Note: the PDK is modified. The flow below ran on IHP SG13G2 with a modified .lib file, in which the cells' delays, pin capacitances and power were randomly rescaled. The results are therefore not those of the original IHP SG13G2. The other PDK files (.lef, .gds, wire RC) are unchanged.

===== config.mk =====
export PLATFORM = ihp-sg13g2
export DESIGN_NAME = fetch_prefetch_queue
export DESIGN_NICKNAME = d
export VERILOG_FILES = /design/src/rtl/fetch_prefetch_queue.sv
export SDC_FILE = /design/constraint.sdc
export NUM_CORES = 1
export LEC_CHECK = 0
export ABC_CLOCK_PERIOD_IN_PS = 1240
export BUFFER_PORTS_ARGS = -buffer_cell sg13g2_buf_2
export CAP_MARGIN = 20
export CORE_MARGIN = 18
export CORE_UTILIZATION = 35
export CTS_CLUSTER_SIZE = 5
export DETAILED_ROUTE_END_ITERATION = 10
export LIB_FILES = /design/modified/sg13g2_stdcell_typ_1p20V_25C.lib
export PLACE_DENSITY = 0.54
export SLEW_MARGIN = 25
export SYNTH_ARGS = -nofsm -noshare
export SYNTH_HDL_FRONTEND = slang
export SYNTH_SLANG_ARGS = --single-unit

===== constraint.sdc =====
create_clock -name clk -period 1.24 [get_ports clk]
set_clock_uncertainty 0.1 [all_clocks]
set_input_delay 0.248 -clock clk [delete_from_list [all_inputs] [get_ports clk]]
set_output_delay 0.248 -clock clk [all_outputs]
set_load 0.02 [all_outputs]

===== src/rtl/fetch_prefetch_queue.sv =====
// fetch_prefetch_queue: owns the fetch PC, reads IMEM and buffers {pc, inst} pairs
// in a DEPTH-entry FIFO presented to IF_ID with a valid/ready handshake.
module fetch_prefetch_queue #(
   parameter int          DEPTH    = 4,
   parameter logic [31:0] RESET_PC = 32'h0000_0000,
   parameter logic [31:0] NOP_INST = 32'h0000_0013
) (
   input  logic                     clk,
   input  logic                     reset,
   input  logic                     fetch_en,
   input  logic                     redirect,
   input  logic [31:0]              redirect_pc,
   output logic [31:0]              imem_addr,
   input  logic [31:0]              imem_inst,
   input  logic                     id_ready,
   output logic                     id_valid,
   output logic [31:0]              id_pc,
   output logic [31:0]              id_inst,
   output logic [$clog2(DEPTH):0]   q_count
);
   localparam int AW = $clog2(DEPTH);
   logic [31:0]   fetch_pc;
   logic [AW-1:0] wr_ptr, rd_ptr;
   logic [31:0]   pc_mem   [DEPTH];
   logic [31:0]   inst_mem [DEPTH];
   logic          push, pop;
   assign id_valid  = q_count != '0;
   assign pop       = id_valid & id_ready & ~redirect;
   assign push      = fetch_en & ~redirect & ((q_count < (AW+1)'(DEPTH)) | pop);
   assign imem_addr = fetch_pc;
   assign id_pc     = id_valid ? pc_mem[rd_ptr] : '0;
   assign id_inst   = id_valid ? inst_mem[rd_ptr] : NOP_INST;
   always_ff @(posedge clk or posedge reset)
      if (reset) begin
         fetch_pc <= RESET_PC;
         wr_ptr   <= '0;
         rd_ptr   <= '0;
         q_count  <= '0;
      end else if (redirect) begin
         fetch_pc <= redirect_pc & 32'hFFFF_FFFC;
         wr_ptr   <= '0;
         rd_ptr   <= '0;
         q_count  <= '0;
      end else begin
         if (push) begin
            wr_ptr   <= wr_ptr + 1'b1;
            fetch_pc <= fetch_pc + 32'd4;
         end
         if (pop) rd_ptr <= rd_ptr + 1'b1;
         if (push != pop) q_count <= push ? q_count + 1'b1 : q_count - 1'b1;
      end
   // storage holds no reset; validity is tracked solely by q_count
   always_ff @(posedge clk)
      if (push) begin
         pc_mem[wr_ptr]   <= fetch_pc;
         inst_mem[wr_ptr] <= imem_inst;
      end
endmodule


===== ihp-sg13g2_excerpts/config.mk =====
# Some lines of ihp-sg13g2/config.mk
# The design's config.mk overrides what is set with ?=.
export DONT_USE_CELLS += \
sg13g2_lgcp_1 \
sg13g2_sighold \
sg13g2_slgcp_1 \
sg13g2_dfrbp_2
export IO_PLACER_V ?= Metal2
export IO_PLACER_H ?= Metal3
export CORE_MARGIN ?= 17.5
export PLACE_DENSITY ?= 0.65
export MIN_ROUTING_LAYER    ?= Metal2
export MAX_ROUTING_LAYER    ?= Metal5

===== ihp-sg13g2_excerpts/tech.lef =====
# Some lines of ihp-sg13g2/lef/sg13g2_tech.lef
LAYER Metal1
  TYPE ROUTING ;
  DIRECTION HORIZONTAL ;
  PITCH 0.42 ;
  WIDTH 0.16 ;
END Metal1
LAYER Metal2
  TYPE ROUTING ;
  DIRECTION VERTICAL ;
  PITCH 0.48 ;
  WIDTH 0.20 ;
END Metal2
LAYER Metal3
  TYPE ROUTING ;
  DIRECTION HORIZONTAL ;
  PITCH 0.42 ;
  WIDTH 0.20 ;
END Metal3
LAYER Metal4
  TYPE ROUTING ;
  DIRECTION VERTICAL ;
  PITCH 0.48 ;
  WIDTH 0.20 ;
END Metal4
LAYER Metal5
  TYPE ROUTING ;
  DIRECTION HORIZONTAL ;
  PITCH 0.42 ;
  WIDTH 0.20 ;
END Metal5
# Some lines of ihp-sg13g2/lef/sg13g2_stdcell.lef
SITE CoreSite
  CLASS CORE ;
  SIZE 0.48 BY 3.78 ;
END CoreSite

===== ihp-sg13g2_excerpts/setRC.tcl =====
# Some lines of ihp-sg13g2/setRC.tcl
# Resistance in kohm and capacitance in pF, per um of wire. Final timing uses extracted values instead.
set_layer_rc -layer Metal2 -resistance 2.53519E-03 -capacitance 1.69121E-04
set_layer_rc -layer Metal3 -resistance 1.54329E-03 -capacitance 1.82832E-04
set_layer_rc -layer Metal4 -resistance 6.31424E-04 -capacitance 1.66454E-04
set_layer_rc -layer Metal5 -resistance 6.84051E-04 -capacitance 8.57431E-05
set_wire_rc -signal -resistance 2.07259E-03 -capacitance 1.73072E-04
set_wire_rc -clock -resistance 2.48603E-03 -capacitance 1.44812E-04

===== ihp-sg13g2_excerpts/modified/cells.lib =====
/* Modified .lib (not the original IHP SG13G2 values) */
/* An excerpt, not the whole library; the values are the modified ones that the flow read. It holds,
   for a selection of cell families, the type with the most total area after synthesis of run 1.
   Some cells of the worst setup path after layout of run 1 are included. Delay tables are given for
   some arcs of that path, cut to the rows and columns near its slews and loads. Where several
   tables fit an arc's edges, the slowest sets its delay; tables that set no delay on this path are
   left out. Further tables are examples, with their first few index points only. Other cells,
   attributes and tables are omitted. */
/* /design/modified/sg13g2_stdcell_typ_1p20V_25C.lib (modified) */
library (sg13g2_stdcell_typ_1p20V_25C) {
  delay_model : table_lookup;
  capacitive_load_unit (1,pf);
  leakage_power_unit : "1pW";
  time_unit : "1ns";
  voltage_unit : "1V";
  input_threshold_pct_fall : 50;
  input_threshold_pct_rise : 50;
  nom_voltage : 1.2;
  output_threshold_pct_fall : 50;
  output_threshold_pct_rise : 50;
  slew_lower_threshold_pct_fall : 20;
  slew_lower_threshold_pct_rise : 20;
  slew_upper_threshold_pct_fall : 80;
  slew_upper_threshold_pct_rise : 80;
  power_lut_template (POWER_7x7ds1) {
    variable_1 : input_transition_time;
    variable_2 : total_output_net_capacitance;
  }
  lu_table_template (TIMING_DELAY_7x7ds1) {
    variable_1 : input_net_transition;
    variable_2 : total_output_net_capacitance;
  }
  power_lut_template (passive_POWER_7x1ds1) {
    variable_1 : input_transition_time;
  }
  cell (sg13g2_a21oi_1) {
    area : 9.072;
    cell_leakage_power : 59.528;
    pin (Y) {
      direction : "output";
      function : "!((A1*A2)+B1)";
      timing () {
        related_pin : "A1";
        timing_sense : negative_unate;
        timing_type : combinational;
        cell_rise (TIMING_DELAY_7x7ds1) {
          index_1 ("0.0186, 0.0966");
          index_2 ("0.001, 0.0234, 0.039");
          values ( \
            "0.0333062, 0.126879, 0.190803", \
            "0.0515799, 0.149925, 0.214149" \
          );
        }
      }
    }
    pin (A1) {
      direction : "input";
      capacitance : 0.00319476;
      rise_capacitance : 0.00316508;
      fall_capacitance : 0.00322444;
    }
    pin (A2) {
      direction : "input";
      capacitance : 0.00323246;
      rise_capacitance : 0.00328157;
      fall_capacitance : 0.00318335;
    }
    pin (B1) {
      direction : "input";
      capacitance : 0.00305099;
      rise_capacitance : 0.00312573;
      fall_capacitance : 0.00297626;
    }
  }
  cell (sg13g2_and2_1) {
    area : 9.072;
    cell_leakage_power : 83.9421;
    pin (X) {
      direction : "output";
      function : "(A*B)";
      timing () {
        related_pin : "A";
        timing_sense : positive_unate;
        timing_type : combinational;
        cell_fall (TIMING_DELAY_7x7ds1) {
          index_1 ("0.0186, 0.0966");
          index_2 ("0.001, 0.0234");
          values ( \
            "0.0642738, 0.12802", \
            "0.102529, 0.167864" \
          );
        }
      }
      internal_power () {
        related_pin : "B";
        rise_power (POWER_7x7ds1) {
          index_1 ("0.0186, 0.0966");
          index_2 ("0.001, 0.0234, 0.039");
          values ( \
            "0.00595971, 0.00626666, 0.00626845", \
            "0.00577168, 0.00604646, 0.00611993" \
          );
        }
      }
    }
    pin (A) {
      direction : "input";
      capacitance : 0.00256799;
      rise_capacitance : 0.00256981;
      fall_capacitance : 0.00256615;
    }
    pin (B) {
      direction : "input";
      capacitance : 0.00256148;
      rise_capacitance : 0.00261539;
      fall_capacitance : 0.00250757;
    }
  }
  cell (sg13g2_buf_8) {
    area : 23.5872;
    cell_leakage_power : 651.129;
    pin (X) {
      direction : "output";
      function : "A";
      timing () {
        related_pin : "A";
        timing_sense : positive_unate;
        timing_type : combinational;
        cell_rise (TIMING_DELAY_7x7ds1) {
          index_1 ("0.0186, 0.0966");
          index_2 ("0.001, 0.1872, 0.312");
          values ( \
            "0.049166, 0.113266, 0.151869", \
            "0.0824371, 0.147572, 0.186043" \
          );
        }
        cell_fall (TIMING_DELAY_7x7ds1) {
          index_1 ("0.0186, 0.0966, 0.174");
          index_2 ("0.001, 0.1872");
          values ( \
            "0.0554759, 0.113154", \
            "0.0881742, 0.146917", \
            "0.109945, 0.170592" \
          );
        }
      }
    }
    pin (A) {
      direction : "input";
      capacitance : 0.00685262;
      rise_capacitance : 0.00696708;
      fall_capacitance : 0.00673818;
    }
  }
  cell (sg13g2_dfrbpq_1) {
    area : 48.9888;
    cell_leakage_power : 418.623;
    pin (Q) {
      direction : "output";
      function : "IQ";
    }
    pin (CLK) {
      direction : "input";
      capacitance : 0.00279738;
      rise_capacitance : 0.00299904;
      fall_capacitance : 0.0025621;
      internal_power () {
        rise_power (passive_POWER_7x1ds1) {
          index_1 ("0.0186, 0.0966, 0.174");
          values ( \
            "0.0117096, 0.0113001, 0.0113281" \
          );
        }
      }
    }
    pin (D) {
      direction : "input";
      capacitance : 0.00143382;
      rise_capacitance : 0.00142363;
      fall_capacitance : 0.00144402;
    }
    pin (RESET_B) {
      direction : "input";
      capacitance : 0.00513753;
      rise_capacitance : 0.00514756;
      fall_capacitance : 0.00512916;
    }
    ff (IQ,IQN) {
      clear : "RESET_B'";
      clocked_on : "CLK";
      next_state : "D";
    }
  }
  cell (sg13g2_dfrbpq_2) {
    area : 50.8032;
    pin (Q) {
      direction : "output";
      function : "IQ";
      timing () {
        related_pin : "CLK";
        timing_sense : non_unate;
        timing_type : rising_edge;
        cell_rise (TIMING_DELAY_7x7ds1) {
          index_1 ("0.0186, 0.0966");
          index_2 ("0.001, 0.0468, 0.078");
          values ( \
            "0.187576, 0.267954, 0.31674", \
            "0.229631, 0.309999, 0.358748" \
          );
        }
      }
    }
    pin (CLK) {
      direction : "input";
      capacitance : 0.00280685;
      rise_capacitance : 0.00300886;
      fall_capacitance : 0.00257117;
    }
    pin (D) {
      direction : "input";
      capacitance : 0.00143751;
      rise_capacitance : 0.00142746;
      fall_capacitance : 0.00144757;
    }
    pin (RESET_B) {
      direction : "input";
      capacitance : 0.00518203;
      rise_capacitance : 0.00519249;
      fall_capacitance : 0.00517331;
    }
    ff (IQ,IQN) {
      clear : "RESET_B'";
      clocked_on : "CLK";
      next_state : "D";
    }
  }
  cell (sg13g2_inv_1) {
    area : 5.4432;
    cell_leakage_power : 47.8824;
    pin (Y) {
      direction : "output";
      function : "!(A)";
      timing () {
        related_pin : "A";
        timing_sense : negative_unate;
        timing_type : combinational;
        cell_rise (TIMING_DELAY_7x7ds1) {
          index_1 ("0.0186, 0.0966, 0.174");
          index_2 ("0.001, 0.0234");
          values ( \
            "0.0148066, 0.0611258", \
            "0.02868, 0.0917129", \
            "0.0356107, 0.115942" \
          );
        }
      }
    }
    pin (A) {
      direction : "input";
      capacitance : 0.00301082;
      rise_capacitance : 0.00306516;
      fall_capacitance : 0.0029565;
    }
  }
  cell (sg13g2_mux2_1) {
    area : 18.144;
    cell_leakage_power : 169.974;
    pin (X) {
      direction : "output";
      function : "(!S*A0)+(S*A1)";
      internal_power () {
        related_pin : "S";
        rise_power (POWER_7x7ds1) {
          index_1 ("0.0186, 0.0966");
          index_2 ("0.001, 0.0234");
          values ( \
            "0.00735218, 0.00766047", \
            "0.0072782, 0.00757085" \
          );
        }
      }
    }
    pin (A0) {
      direction : "input";
      capacitance : 0.00258591;
      rise_capacitance : 0.0026254;
      fall_capacitance : 0.00254641;
    }
    pin (A1) {
      direction : "input";
      capacitance : 0.00268269;
      rise_capacitance : 0.00272202;
      fall_capacitance : 0.00264336;
    }
    pin (S) {
      direction : "input";
      capacitance : 0.00469679;
      rise_capacitance : 0.00473983;
      fall_capacitance : 0.00465375;
    }
  }
  cell (sg13g2_mux4_1) {
    area : 38.1024;
    pin (X) {
      direction : "output";
      function : "(A0*(!S0*!S1))+(A1*(S0*!S1))+(A2*(!S0*S1))+(A3*(S0*S1))";
      timing () {
        related_pin : "S0";
        timing_sense : negative_unate;
        timing_type : combinational;
        when : "(A2 * !A3 * S1)";
        cell_fall (TIMING_DELAY_7x7ds1) {
          index_1 ("0.0186, 0.0966");
          index_2 ("0.001, 0.0234");
          values ( \
            "0.18899, 0.267506", \
            "0.227395, 0.305774" \
          );
        }
      }
    }
    pin (A0) {
      direction : "input";
      capacitance : 0.00258763;
      rise_capacitance : 0.00262807;
      fall_capacitance : 0.0025472;
    }
    pin (A1) {
      direction : "input";
      capacitance : 0.00256656;
      rise_capacitance : 0.00260451;
      fall_capacitance : 0.00252861;
    }
    pin (A2) {
      direction : "input";
      capacitance : 0.00258638;
      rise_capacitance : 0.0026252;
      fall_capacitance : 0.00254755;
    }
    pin (A3) {
      direction : "input";
      capacitance : 0.00264381;
      rise_capacitance : 0.00268155;
      fall_capacitance : 0.00260606;
    }
    pin (S0) {
      direction : "input";
      capacitance : 0.00767137;
      rise_capacitance : 0.00914251;
      fall_capacitance : 0.00620022;
    }
    pin (S1) {
      direction : "input";
      capacitance : 0.00466679;
      rise_capacitance : 0.00471817;
      fall_capacitance : 0.0046154;
    }
  }
  cell (sg13g2_nand2_1) {
    area : 7.2576;
    cell_leakage_power : 77.1833;
    pin (Y) {
      direction : "output";
      function : "!(A*B)";
      timing () {
        related_pin : "A";
        timing_sense : negative_unate;
        timing_type : combinational;
        cell_rise (TIMING_DELAY_7x7ds1) {
          index_1 ("0.0186, 0.0966, 0.174");
          index_2 ("0.001, 0.0234, 0.039");
          values ( \
            "0.0149939, 0.0573278, 0.0858634", \
            "0.0288457, 0.0854786, 0.115032", \
            "0.0357583, 0.107783, 0.140866" \
          );
        }
      }
    }
    pin (A) {
      direction : "input";
      capacitance : 0.00279935;
      rise_capacitance : 0.00283981;
      fall_capacitance : 0.00275889;
    }
    pin (B) {
      direction : "input";
      capacitance : 0.00288878;
      rise_capacitance : 0.00300315;
      fall_capacitance : 0.00277439;
    }
  }
  cell (sg13g2_nor2_1) {
    area : 7.2576;
    cell_leakage_power : 69.6557;
    pin (Y) {
      direction : "output";
      function : "!(A+B)";
      timing () {
        related_pin : "A";
        timing_sense : negative_unate;
        timing_type : combinational;
        cell_rise (TIMING_DELAY_7x7ds1) {
          index_1 ("0.0186, 0.0966, 0.174");
          index_2 ("0.001, 0.0234, 0.039");
          values ( \
            "0.029783, 0.122771, 0.186514", \
            "0.0465835, 0.144868, 0.208826", \
            "0.0557123, 0.164149, 0.228922" \
          );
        }
      }
    }
    pin (A) {
      direction : "input";
      capacitance : 0.0031319;
      rise_capacitance : 0.00310255;
      fall_capacitance : 0.00316126;
    }
    pin (B) {
      direction : "input";
      capacitance : 0.00300663;
      rise_capacitance : 0.00308255;
      fall_capacitance : 0.0029307;
    }
  }
  cell (sg13g2_o21ai_1) {
    area : 9.072;
    cell_leakage_power : 98.7792;
    pin (Y) {
      direction : "output";
      function : "!((A1+A2)*B1)";
      timing () {
        related_pin : "A1";
        timing_sense : negative_unate;
        timing_type : combinational;
        cell_rise (TIMING_DELAY_7x7ds1) {
          index_1 ("0.0186, 0.0966, 0.174");
          index_2 ("0.001, 0.0234");
          values ( \
            "0.0634994, 0.212446", \
            "0.0905809, 0.24323", \
            "0.10819, 0.269577" \
          );
        }
      }
    }
    pin (A1) {
      direction : "input";
      capacitance : 0.00343898;
      rise_capacitance : 0.00353346;
      fall_capacitance : 0.0033445;
    }
    pin (A2) {
      direction : "input";
      capacitance : 0.00340741;
      rise_capacitance : 0.00359809;
      fall_capacitance : 0.00321673;
    }
    pin (B1) {
      direction : "input";
      capacitance : 0.00327382;
      rise_capacitance : 0.00336561;
      fall_capacitance : 0.00318203;
    }
  }
  cell (sg13g2_or3_1) {
    area : 12.7008;
    cell_leakage_power : 98.7576;
    pin (X) {
      direction : "output";
      function : "(A+B+C)";
      timing () {
        related_pin : "A";
        timing_sense : positive_unate;
        timing_type : combinational;
        cell_rise (TIMING_DELAY_7x7ds1) {
          index_1 ("0.0186, 0.0966");
          index_2 ("0.001, 0.0234");
          values ( \
            "0.075531, 0.15467", \
            "0.123367, 0.202968" \
          );
        }
      }
    }
    pin (A) {
      direction : "input";
      capacitance : 0.00306119;
      rise_capacitance : 0.00307368;
      fall_capacitance : 0.00304872;
    }
    pin (B) {
      direction : "input";
      capacitance : 0.0029826;
      rise_capacitance : 0.00302597;
      fall_capacitance : 0.00293924;
    }
    pin (C) {
      direction : "input";
      capacitance : 0.00283563;
      rise_capacitance : 0.00294928;
      fall_capacitance : 0.002722;
    }
  }
  cell (sg13g2_tiehi) {
    area : 7.2576;
    cell_leakage_power : 31.9364;
    pin (L_HI) {
      direction : "output";
      function : "1";
    }
  }
  cell (sg13g2_xor2_1) {
    area : 14.5152;
    cell_leakage_power : 127.524;
    pin (X) {
      direction : "output";
      function : "(A^B)";
      timing () {
        related_pin : "A";
        timing_sense : non_unate;
        timing_type : combinational;
        cell_rise (TIMING_DELAY_7x7ds1) {
          index_1 ("0.0186, 0.0966");
          index_2 ("0.001, 0.0234");
          values ( \
            "0.0440446, 0.143", \
            "0.0655047, 0.167825" \
          );
        }
      }
    }
    pin (A) {
      direction : "input";
      capacitance : 0.00666451;
      rise_capacitance : 0.00674383;
      fall_capacitance : 0.00658518;
    }
    pin (B) {
      direction : "input";
      capacitance : 0.00595731;
      rise_capacitance : 0.00605145;
      fall_capacitance : 0.00586316;
    }
  }
}

# results with the modified .lib
# Use of the excerpt's cells after synthesis of run 1
# synth_cells_by_type
lib_cell,n,total_area_um2
dfrbpq_1,285,13961.8
mux2_1,238,4318.3
mux4_1,62,2362.3
and2_1,64,580.6
buf_8,17,401.0
nand2_1,50,362.9
o21ai_1,38,344.7
xor2_1,20,290.3
nor2_1,15,108.9
a21oi_1,6,54.4
inv_1,8,43.5
or3_1,3,38.1
tiehi,1,7.3
types not in the excerpt (25),166,1906.8
all cells,973,24781.0

# Slew, load and delay along the final worst setup path of run 1
# Extracted parasitics: loads include the wires, and delays are computed at the effective capacitance, not at the whole load.
# layout_launch
path_kind,flip-flop to output port
launch_clk_at_ns,0.3114
# layout_arcs
lib_cell,pins,edge_in_out,wire_delay_in_ns,in_slew_ns,load_cap_pF,arc_delay_ns,t_out_ns
dfrbpq_2,CLK->Q,rise->rise,0.0000,0.0179,0.0241,0.2276,0.5391
buf_8,A->X,rise->rise,0.0002,0.0678,0.0232,0.0778,0.6171
buf_8,A->X,rise->rise,0.0002,0.0236,0.0636,0.0717,0.6890
buf_16,A->X,rise->rise,0.0018,0.0385,0.0334,0.0633,0.7541
mux4_1,S0->X,rise->fall,0.0002,0.0201,0.0148,0.2379,0.9922
and2_1,A->X,fall->fall,0.0004,0.0726,0.0080,0.1110,1.1036
buf_8,A->X,fall->fall,0.0001,0.0403,0.0252,0.0720,1.1757
# layout_path_end
arrival_ns,1.1762
required_time_ns,0.8920
path_slack_ns,-0.2842

# results with the modified .lib
==> results of run 1 <==
[worst max-delay path, stage by stage, from the launching register on]
cell,delay (ps)
dfrbpq_2,230
buf_8,80
buf_8,70
buf_16,60
mux4_1,240
and2_1,110
buf_8,70
[layer usage]
layer | part of all wire (%) | GRT usage [%] | vias to the layer above
Metal5 | 0.0081 | 0 | -
Metal4 | 1.5 | 0.0608 | 2
Metal3 | 44 | 11.6 | 67
Metal2 | 54 | 17.2 | 3905
Metal1 | - | - | 4815
[what timing repair did]
action,in CTS,in global routing
setup endpoints to repair,120,194
hold buffers,34,2
pin swaps,25,17
setup buffers,9,14
endpoints found under the hold margin,36,2
resized for setup,138,74
[sequential cells by signal, summed over array words and instances, names as in the netlist]
name,flops
inst_mem,128
pc_mem,120
imem_addr,30
wr_ptr,2
q_count,3
rd_ptr,2
[area by class of cell]
type	instances	share of cell area (%)
multi-input cells	575	27.3
tie cells	252	5.30
inverters	8	0.131
clock buffers	81	10.6
flip-flops and latches	285	40.5
repair buffers	419	16.2
[where the power goes]
part           internal (uW)  switching [uW]  total [uW]
combinational           2470            1460        3930
clock                  10100            3300       13400
sequential             16600             761       17300
total                  29200            5520       34700
[placed cells by master, fill, tap and decap left out, types with 11 or more instances in the layout]
cell,synthesis,routed
dfrbpq_1,285,280
buf_1,32,100
and2_1,64,51
buf_4,27,18
nand4_1,11,11
nor2_1,15,15
nand2_1,50,50
dlygate4sd3_1,0,36
mux2_1,238,238
and2_2,0,13
o21ai_1,38,38
mux4_1,62,62
nand3_1,20,20
buf_2,23,185
buf_8,17,61
xor2_1,20,20
buf_16,3,100
tiehi,1,248
[worst min-delay path by stage]
stage	from	to	slack [ps]	cells after the start
2_1_floorplan	pc_mem[2][11]	pc_mem[2][11]	170	2
3_3_place_gp	pc_mem[2][5]	pc_mem[2][5]	180	2
3_5_place_dp	pc_mem[3][5]	pc_mem[3][5]	190	2
4_1_cts	imem_inst[28]	inst_mem[3][28]	0.07	2
5_1_grt	imem_inst[28]	inst_mem[1][28]	2	2
6_report	imem_inst[28]	inst_mem[3][28]	40	2
[cell families (layout without fill, tap and decap cells)]
| family | Yosys count | count (layout) |
|---|---|---|
| flip-flops | 285 | 285 |
| AND/OR/NAND/NOR | 195 | 195 |
| other | 2 | 252 |
| AO/OA/AOI/OAI | 49 | 49 |
| multiplexers | 304 | 304 |
| buffers and inverters | 111 | 508 |
| XOR/XNOR | 27 | 27 |
[metrics by stage]
stage | hold slack (ps) | instance area (um^2) | instances | setup TNS, ps | power [uW]
after floorplan | 170 | 26600 | 1223 | 0 | 19600
after global placement | 183 | 28300 | 1483 | -16080 | 20700
after detailed placement | 187 | 28300 | 1483 | -17460 | 20700
after CTS | 0.0685 | 33900 | 1606 | -18150 | 34800
after global routing | 1.70 | 34500 | 1620 | -20630 | 35900
final | 39.7 | 34500 | 1620 | -14910 | 34700
==> metrics.md, run 1 <==
| Metric | Value |
|---|---|
| Die X | 302 um |
| P&R area growth vs syn | 39.3% |
| Max cap viols | 0 |
| Worst setup path class | flip-flop to primary output |
| Mean Syn Cell Area | 25.5 um^2 |
| Number of remaining DRC errors | 0 |
| Via density per instance | 5.43 |
| Seq/Total Area, Yosys | 56.3% |
| # H-tree levels | 4 |
| Clock slew at reported path FFs | 20 ps |
| Drt first-iter violations | 348 |
| Largest family of logic cells by synthesized area | multiplexers |
| R2R setup slack | ~60 ps |
| Register area | 14000 um^2 |
| Max-fanout violation count | 1 |
| Synth Warn # | 1 |
| Setup-failing EPs final | 62 |
| Drt pass-1 iters | 4 |
| Layout net count | 1684 |
| CP required | 890 ps |
| Row count | 70 |
| Setup WS post-layout | -284 ps |
| Initial Util | 35.3% |
| CTS tree | done |
| Clock root cell | buf_8 |
| Lkg Pwr | 1.57 uW |
| PortBufs | 162 |
| Tap Count | 0 |
| Post-Syn Area | 24800 um^2 |
| CTS buffer count | between 70 and 80 |
| Multiplexer share of the synthesized area | 27.3% |
| Hpwl dp | 37.5 mm |
| Clock tree buffer depth | 3 |
| RSZ-0062 raised after global routing | yes |
| Least-Margin Pin Slew | 213 ps |
| Most frequent cell after synthesis | dfrbpq_1 |
| Pre-CTS WS | -137 ps |
| Synth top area share | 56.3% |
| Main flop type after synthesis | dfrbpq_1 |
| Total GRT Usage | 7.09% |
| Avg WL per Cell | 30.5 um |
| CP endpoint | id_pc[5] |
| Simple-gate share of the synthesized area | 7.12% |
| Final Core Density | 49.1% |
| Synth top area cells | dfrbpq_1 (56%), mux2_1 (17%), mux4_1 (9.5%) |
| Area leader, netlist | dfrbpq_1 |
| Relative slew slack | 91.5% |
| Routability Congestion | around 0.49 |
| Fillers | approximately 3800 |
| Nature of the critical path startpoint | flip-flop |
| Clk Latency, worst-skew pair | 320 ps |
| Initial antenna violation count | 0 |
| Share of layout cells above drive strength 1 | 24.6% |
| IO Pins | about 170 |
| Largest net degree at the start of global routing | 17 |
| Crit path max fanout | 4 |
| Via count of the first global-routing pass | 9793 |
| R2R Path Start | q_count[2] |
| Run status | complete, but fails checks |
| Post-synthesis xor/xnor area fraction | 1.58% |
| Max VDD drop | about 12000 uV |
| Fin. Hold Viols | 0 |
| Metal4 WL | roughly 700 um |
| Total grt overflow | 0 |
| Die Span Y | around 300 um |
| Core area | 70200 um^2 |
| Worst-case reg-to-reg path depth | 6 |
| P per Cell Area | 1010 nW/um^2 |
| Min-delay worst type | input port to flip-flop |
| Wirelength, routed | 49.5 mm |
| Full die area | between 90000 and 100000 um^2 |
| RR Endpoint | pc_mem[1][4] |
| WP data arrival | ~1200 ps |
| Wire length on Metal2 | 26.9 mm |
| Yosys cell types | 38 |
| Routed Antenna Nets | 0 |
| Clk sinks | 285 |
| Synth Register Bits | about 290 |
| Tmin final | approximately 1500 ps |
| Diode count | 0 |
| Multi-input logic area | 9430 um^2 |
| Cells after Synth | 973 |
| Compound-Gate Fraction of Synth Area | 1.85% |
| Crit. Startpoint | rd_ptr[0] |
| CP Capture Type | primary output |
| First-pass GRT wire length | between 70 and 80 mm |
| Failing checks | max-fanout violations, negative setup slack |
| Final Slew Violations | 0 |
| Fin crit share | 123% |
| Metal3 WL | 21.9 mm |
| Fmax achieved | 656 MHz |
| Commonest cells post-synth | dfrbpq_1 (285), mux2_1 (238), and2_1 (64), mux4_1 (62), nand2_1 (50) |
| Routed vias | 8789 |
Power figures use the tool's default switching activity.
==> run 2, diff against run 1 <==
--- a/config.mk
+++ b/config.mk
@@ -8,12 +8,14 @@
 export ABC_CLOCK_PERIOD_IN_PS = 1240
 export BUFFER_PORTS_ARGS = -buffer_cell sg13g2_buf_2
 export CAP_MARGIN = 20
+export CORE_ASPECT_RATIO = 1.2
 export CORE_MARGIN = 18
 export CORE_UTILIZATION = 35
 export CTS_CLUSTER_SIZE = 5
 export DETAILED_ROUTE_END_ITERATION = 10
 export LIB_FILES = /design/modified/sg13g2_stdcell_typ_1p20V_25C.lib
 export PLACE_DENSITY = 0.54
+export SETUP_SLACK_MARGIN = 0.5
 export SLEW_MARGIN = 25
 export SYNTH_ARGS = -nofsm -noshare
 export SYNTH_HDL_FRONTEND = slang
# results with the modified .lib
==> run 2 against run 1 <==
Against the previous run: the run still ends with max-fanout violations, negative setup slack unresolved; count of clock-buffer cells in the layout grew 10; sequential power about the same; total power rose by 1.6%; utilization is 3.4 points higher; sequential share of layout area down 2.2 points; fmax grew 4.9%; largest cell class unchanged; highest routed layer is now Metal4.
==> metrics.md, run 2 (synthesized netlist as in run 1, its figures left out) <==
| Metric | Value |
|---|---|
| Initial antenna violation count | 0 (unchanged) |
| Pre-CTS WS | -290 ps (was -137 ps) |
| Placed inst area | 28400 um^2 (was 28300 um^2) |
| P&R area growth vs syn | 47.5% (was 39.3%) |
| Final Slew Violations | 0 (unchanged) |
| Fmax achieved | 688 MHz (was 656 MHz) |
| Clk sinks | 285 (unchanged) |
| Nature of the critical path startpoint | flip-flop (unchanged) |
| Post-Layout Cell Count | 1619 (was 1620) |
| Row count | 76 (was 70) |
| CTS tree | done (unchanged) |
| Initial Util | 35.6% (was 35.3%) |
| Failing checks | max-fanout violations, negative setup slack (unchanged) |
| Relative slew slack | 90.6% (was 91.5%) |
| Worst setup path class | flip-flop to primary output (unchanged) |
| Worst-case reg-to-reg path depth | 6 (unchanged) |
| Routability Congestion | 0.504 (was 0.491) |
| Design area | 36600 um^2 (was 34500 um^2) |
| Min-delay worst type | input port to flip-flop (unchanged) |
| CTS buffer count | 74 (unchanged) |
| Share of layout cells above drive strength 1 | 30.9% (was 24.6%) |
| Total GRT Usage | 7.21% (was 7.09%) |
| Fin crit share | 117% (was 123%) |
| Lkg Pwr | 1.54 uW (was 1.57 uW) |
| Setup WS post-layout | -213 ps (was -284 ps) |
| Total grt overflow | 0 (unchanged) |
| Fillers | 3621 (was 3806) |
| Least-Margin Pin Slew | 235 ps (was 213 ps) |
| CP required | 890 ps (about the same) |
| Wirelength, routed | 50.8 mm (was 49.5 mm) |
| Crit path max fanout | 6 (was 4) |
| PortBufs | 162 (unchanged) |
| Worst path depth | 6 (unchanged) |
| Setup-failing EPs final | 62 (unchanged) |
| Most common cell after layout, fill and taps aside | dfrbpq_1 (unchanged) |
| CP max stage delay | 240 ps (about the same) |
| # H-tree levels | 4 (unchanged) |
| Reg with most FFs | inst_mem (unchanged) |
| CP Capture Type | primary output (unchanged) |
| Layout net count | 1673 (was 1684) |
| Total power | 35300 uW (was 34700 uW) |
| Clock slew at reported path FFs | 20 ps (about the same) |
| Routed vias | 8789 (unchanged) |
| Max VDD drop | 10500 uV (was 12300 uV) |
| Max cap viols | 0 (unchanged) |
| First-pass GRT wire length | 74.4 mm (was 73.5 mm) |
| Hold Path Stages | 3 (was 2) |
| Core area | 69600 um^2 (was 70200 um^2) |
| RSZ-0062 raised after global routing | yes (unchanged) |
| Clock root cell | buf_16 (was buf_8) |
| Drt first-iter violations | 296 (was 348) |
| Tmin final | 1450 ps (was 1520 ps) |
| Multi-input logic area | 9560 um^2 (was 9430 um^2) |
| Clk Latency, worst-skew pair | 240 ps (was 320 ps) |
| Drt pass-1 iters | 4 (unchanged) |
| Cells after DPL | 1479 (was 1483) |
| Number of remaining DRC errors | 0 (unchanged) |
| Die Span Y | 327 um (was 302 um) |
| CP Buf/Inv Count | 4 (unchanged) |
| Max reg flops | 128 (unchanged) |
| Largest net degree at the start of global routing | 17 (unchanged) |
| Delay-heaviest family, CP | buffers and inverters (unchanged) |
| Tap Count | 0 (unchanged) |
| Die X | 279 um (was 302 um) |
| Cts hold-fix bufs | 0 (was 34) |
| Critical-path cell list | buf_8 > buf_16 > buf_8 > mux4_1 > and2_2 > buf_8 (was buf_8 > buf_8 > buf_16 > mux4_1 > and2_1 > buf_8) |
| WP data arrival | 1100 ps (was 1180 ps) |
| Clock tree buffer depth | 3 (unchanged) |
| Avg WL per Cell | 31.4 um (was 30.5 um) |
| Routed Antenna Nets | 0 (unchanged) |
| Via density per instance | 5.43 (about the same) |
| Top cell by count, worst path | buf_8 (unchanged) |
| Run status | complete, but fails checks (unchanged) |
| Full die area | 91300 um^2 (about the same) |
| Hpwl dp | 37.5 mm (about the same) |
| P per Cell Area | 965 nW/um^2 (was 1010 nW/um^2) |
| Most frequent cells in the layout | dfrbpq_1 (265), tiehi (248), mux2_1 (238), buf_16 (138), buf_2 (129) (was dfrbpq_1 (280), tiehi (248), mux2_1 (238), buf_2 (185)) |
| Via count of the first global-routing pass | 9842 (was 9793) |
| Diode count | 0 (unchanged) |
| Fin. Hold Viols | 0 (unchanged) |
| Max-fanout violation count | 1 (unchanged) |
| IO Pins | 169 (unchanged) |
| Register area | 14000 um^2 (about the same) |
| WHS | 58.5 ps (was 39.7 ps) |
| Critical-path top delay cell | mux4_1 (unchanged) |
==> run 2: cell type report <==
class / instances / share of cell area (%)
clock buffer: 91 / 10.3
timing repair buffer: 408 / 20.1
multi-input combinational: 575 / 26.2
sequential: 285 / 38.3
tie: 252 / 5.00
inverter: 8 / 0.149
==> run 2: worst reg2reg max path, stage by stage, from the launching register on <==
cell	delay [ps]
dfrbpq_2	200
and3_2	200
and4_1	200
nand4_1	110
buf_1	90
xor2_1	70
o21ai_1	70
==> run 2: path summary, 6_finish.rpt <==
path                            startpoint            end  slack, ps
setup / recovery                 rd_ptr[0]       id_pc[7]       -210
hold / removal             redirect_pc[10]  imem_addr[10]         60
setup reg to reg              imem_addr[4]  imem_addr[31]         40
hold reg to reg               pc_mem[2][5]   pc_mem[2][5]        200
max in group asynchronous            reset  imem_addr[25]        610
min in group asynchronous            reset  imem_addr[19]        270
==> run 2: where the power goes <==
group | internal (uW) | switching, uW | total, uW
Sequential | 16600 | 765 | 17400
Combinational | 2820 | 1520 | 4330
Clock | 10300 | 3270 | 13600
Total | 29700 | 5550 | 35300
==> run 2: layer usage <==
layer	vias to the layer above	wire [um]	global-route usage, %
Metal1	4809	-	-
Metal3	51	22800	12.2
Metal2	3929	27500	17.1
Metal5	-	0	0
Metal4	0	433	0
==> run 2: per-stage QoR <==
step	setup TNS (ps)	utilization [%]
after floorplan	0	-
after global placement	-25290	40.8
after detailed placement	-27950	40.8
after CTS	-14070	49.6
after global routing	-16880	52.5
final	-10630	52.5
==> run 2: timing repair <==
action,CTS,global route
setup buffers,21,28
gates resized for setup,230,168
setup endpoints to repair,381,381
pin swaps,26,29
endpoints found under the hold margin,0,0
==> run 3, diff against run 2 <==
--- a/config.mk
+++ b/config.mk
@@ -10,11 +10,11 @@
 export CAP_MARGIN = 20
 export CORE_ASPECT_RATIO = 1.2
 export CORE_MARGIN = 18
-export CORE_UTILIZATION = 35
+export CORE_UTILIZATION = 58
 export CTS_CLUSTER_SIZE = 5
 export DETAILED_ROUTE_END_ITERATION = 10
 export LIB_FILES = /design/modified/sg13g2_stdcell_typ_1p20V_25C.lib
-export PLACE_DENSITY = 0.54
+export PLACE_DENSITY = 0.83
 export SETUP_SLACK_MARGIN = 0.5
 export SLEW_MARGIN = 25
 export SYNTH_ARGS = -nofsm -noshare
# results with the modified .lib
==> run 3 against run 2 <==
Against the previous run: final area up 2.0%; fmax down 8.4%; the flow still finishes with violations (max-fanout violations, negative setup slack); largest cell class unchanged; count of clock-buffer cells in the layout up 2; flip-flop and latch count unchanged; utilization up 36 points; routed wire length up 38%.
==> metrics.md, run 3 (synthesized netlist as in run 1, its figures left out) <==
| Metric | Value |
|---|---|
| Power share of the sequential group | 48.5% (was 49.2%) |
| Routed vias | 11157 (was 8789) |
| Via density per instance | 6.71 (was 5.43) |
| Routed Antenna Nets | 0 (unchanged) |
| Setup WS post-layout | -346 ps (was -213 ps) |
| Worst hold start | redirect_pc[29] (was redirect_pc[10]) |
| Clk sinks | 285 (unchanged) |
| Worst setup path class | flip-flop to primary output (unchanged) |
| Die Span Y | 262 um (was 327 um) |
| Layout net count | 1715 (was 1673) |
| Max cap viols | 0 (unchanged) |
| Relative slew slack | 88.9% (was 90.6%) |
| Failing checks | max-fanout violations, negative setup slack (unchanged) |
| R2R Path Start | q_count[2] (was imem_addr[4]) |
| Largest net degree at the start of global routing | 17 (unchanged) |
| Total GRT Usage | 13.4% (was 7.21%) |
| Clock slew at reported path FFs | 20 ps (about the same) |
| CP required | 890 ps (about the same) |
| Least-Margin Pin Slew | 278 ps (was 235 ps) |
| Clk Latency, worst-skew pair | 310 ps (was 240 ps) |
| First-pass GRT wire length | 89.3 mm (was 74.4 mm) |
| P per Cell Area | 976 nW/um^2 (was 965 nW/um^2) |
| Lkg Pwr | 0.629 uW (was 1.54 uW) |
| Power Internal | 29900 uW (was 29700 uW) |
| Min-delay worst type | input port to flip-flop (unchanged) |
| Max VDD drop | 16800 uV (was 10500 uV) |
| Crit path max fanout | 5 (was 6) |
| Psw | 6530 uW (was 5550 uW) |
| Sw Ratio | 17.9% (was 15.7%) |
| Tap Count | 0 (unchanged) |
| Combinational power share | 13.6% (was 12.3%) |
| Critical-path cell list | buf_8 > buf_1 > buf_8 > mux4_1 > and2_2 > buf_8 (was buf_8 > buf_16 > buf_8 > mux4_1 > and2_2 > buf_8) |
| Critical-path top delay cell | dfrbpq_2 (was mux4_1) |
| Placed inst area | 28200 um^2 (was 28400 um^2) |
| CTS buffer count | 74 (unchanged) |
| Initial antenna violation count | 0 (unchanged) |
| Wirelength, routed | 70.1 mm (was 50.8 mm) |
| Initial Util | 59.1% (was 35.6%) |
| Top cell by count, worst path | buf_8 (unchanged) |
| Routability Congestion | 0.546 (was 0.504) |
| Clock tree buffer depth | 3 (unchanged) |
| Sum of negative setup slack | -27160 ps (was -10630 ps) |
| PortBufs | 162 (unchanged) |
| CP Capture Type | primary output (unchanged) |
| Fmax achieved | 630 MHz (was 688 MHz) |
| CP max stage delay | 240 ps (about the same) |
| P&R area growth vs syn | 50.4% (was 47.5%) |
| Run status | complete, but fails checks (unchanged) |
| RSZ-0062 raised after global routing | yes (unchanged) |
| Reg with most FFs | inst_mem (unchanged) |
| Fin. Hold Viols | 0 (unchanged) |
| IO Pins | 169 (unchanged) |
| Drt first-iter violations | 1011 (was 296) |
| Clk pwr share | 37.9% (was 38.5%) |
| Row count | 59 (was 76) |
| Share of layout cells above drive strength 1 | 31.6% (was 30.9%) |
| Avg WL per Cell | 42.1 um (was 31.4 um) |
| Fin crit share | 128% (was 117%) |
| Delay-heaviest family, CP | buffers and inverters (unchanged) |
| Final Core Density | 88.8% (was 52.5%) |
| Max-fanout violation count | 1 (unchanged) |
| Most common cell after layout, fill and taps aside | dfrbpq_1 (unchanged) |
| Number of remaining DRC errors | 0 (unchanged) |
| Hpwl dp | 35.0 mm (was 37.5 mm) |
| Post-Layout Cell Count | 1663 (was 1619) |
| Drt pass-1 iters | 5 (was 4) |
| CTS tree | done (unchanged) |
| Die X | 225 um (was 279 um) |
| # H-tree levels | 4 (unchanged) |
| Cells after DPL | 1450 (was 1479) |
| Pre-CTS WS | -112 ps (was -290 ps) |
| Tmin final | 1590 ps (was 1450 ps) |
| Diode count | 0 (unchanged) |
| Total grt overflow | 0 (unchanged) |
| Nature of the critical path startpoint | flip-flop (unchanged) |
| Full die area | 59000 um^2 (was 91300 um^2) |
| Clock root cell | buf_8 (was buf_16) |
| CP Buf/Inv Count | 4 (unchanged) |
| Crit. Startpoint | rd_ptr[0] (unchanged) |
| Core area | 42000 um^2 (was 69600 um^2) |
| Design area | 37300 um^2 (was 36600 um^2) |
| Setup-failing EPs final | 262 (was 62) |
| Most frequent cells in the layout | dfrbpq_1 (252), tiehi (248), mux2_1 (238), buf_8 (152), buf_16 (127) (was dfrbpq_1 (265), tiehi (248), mux2_1 (238), buf_16 (138), buf_2 (129)) |
| Final Slew Violations | 0 (unchanged) |
| Via count of the first global-routing pass | 10717 (was 9842) |
| WP data arrival | 1240 ps (was 1100 ps) |
| Max reg flops | 128 (unchanged) |
==> run 3: cell types whose count changed in the layout (fill, tap and decap cells not counted), sizes merged <==
cell,delta
dlygate4sd3,+26
buf,+18
==> run 3: final timing paths <==
path | slack (ps) | cells after the start | end
worst max-delay path | -350 | 6 | id_pc[12]
worst min-delay path | 30 | 3 | imem_addr[29]
worst max register to register | -160 | 11 | imem_addr[5]
worst min register to register | 220 | 2 | pc_mem[2][15]
max in group asynchronous | 620 | 3 | imem_addr[8]
min in group asynchronous | 70 | 2 | imem_addr[10]
==> run 3: metrics by stage <==
stage / hold slack [ps] / total power, uW
6_report: 28.6 / 36400
3_3_place_gp: 184 / 20600
5_1_grt: -4.53 / 37200
3_5_place_dp: 186 / 20800
4_1_cts: 0.0219 / 35400
2_1_floorplan: 170 / 19800
==> run 3: worst register-to-register path: stages (launching register included) <==
cell and delay (ps):
dfrbpq_2 220, buf_8 80, nor2b_2 100, nand2b_2 80
buf_1 50, buf_1 70, buf_1 70, buf_2 70
buf_8 70, nor2_2 30, xnor2_1 80, o21ai_1 200
==> run 3: metal layers <==
metal	vias to the layer above	wire [um]	track usage, %
Metal1	4887	-	-
Metal2	5430	36600	37.0
Metal3	830	25100	17.6
Metal4	10	8240	1.59
Metal5	-	130	0
==> run 3: power groups by stage <==
stage	clock, uW	combinational, uW	sequential, uW
floorplan	0	2640	17200
global placement	0	3200	17400
detailed placement	0	3280	17500
CTS	13500	4400	17500
global route	14200	5200	17800
finish	13800	4940	17600
==> run 3: final cells by class <==
class	count	area, um^2
tie cells	252	1830
inverters	8	54.4
flip-flops and latches	285	14000
repair buffers	450	8060
clock buffers	93	3740
multi-input cells	575	9570
fillers	941	4680
==> run 3: timing repair <==
item                                   CTS  global route
cloned                                   0             0
setup buffers                           51            43
hold buffers                            23             3
gates resized for setup                377           105
endpoints found under the hold margin   23             3
pin swaps                               45            37
setup endpoints to repair              381           381
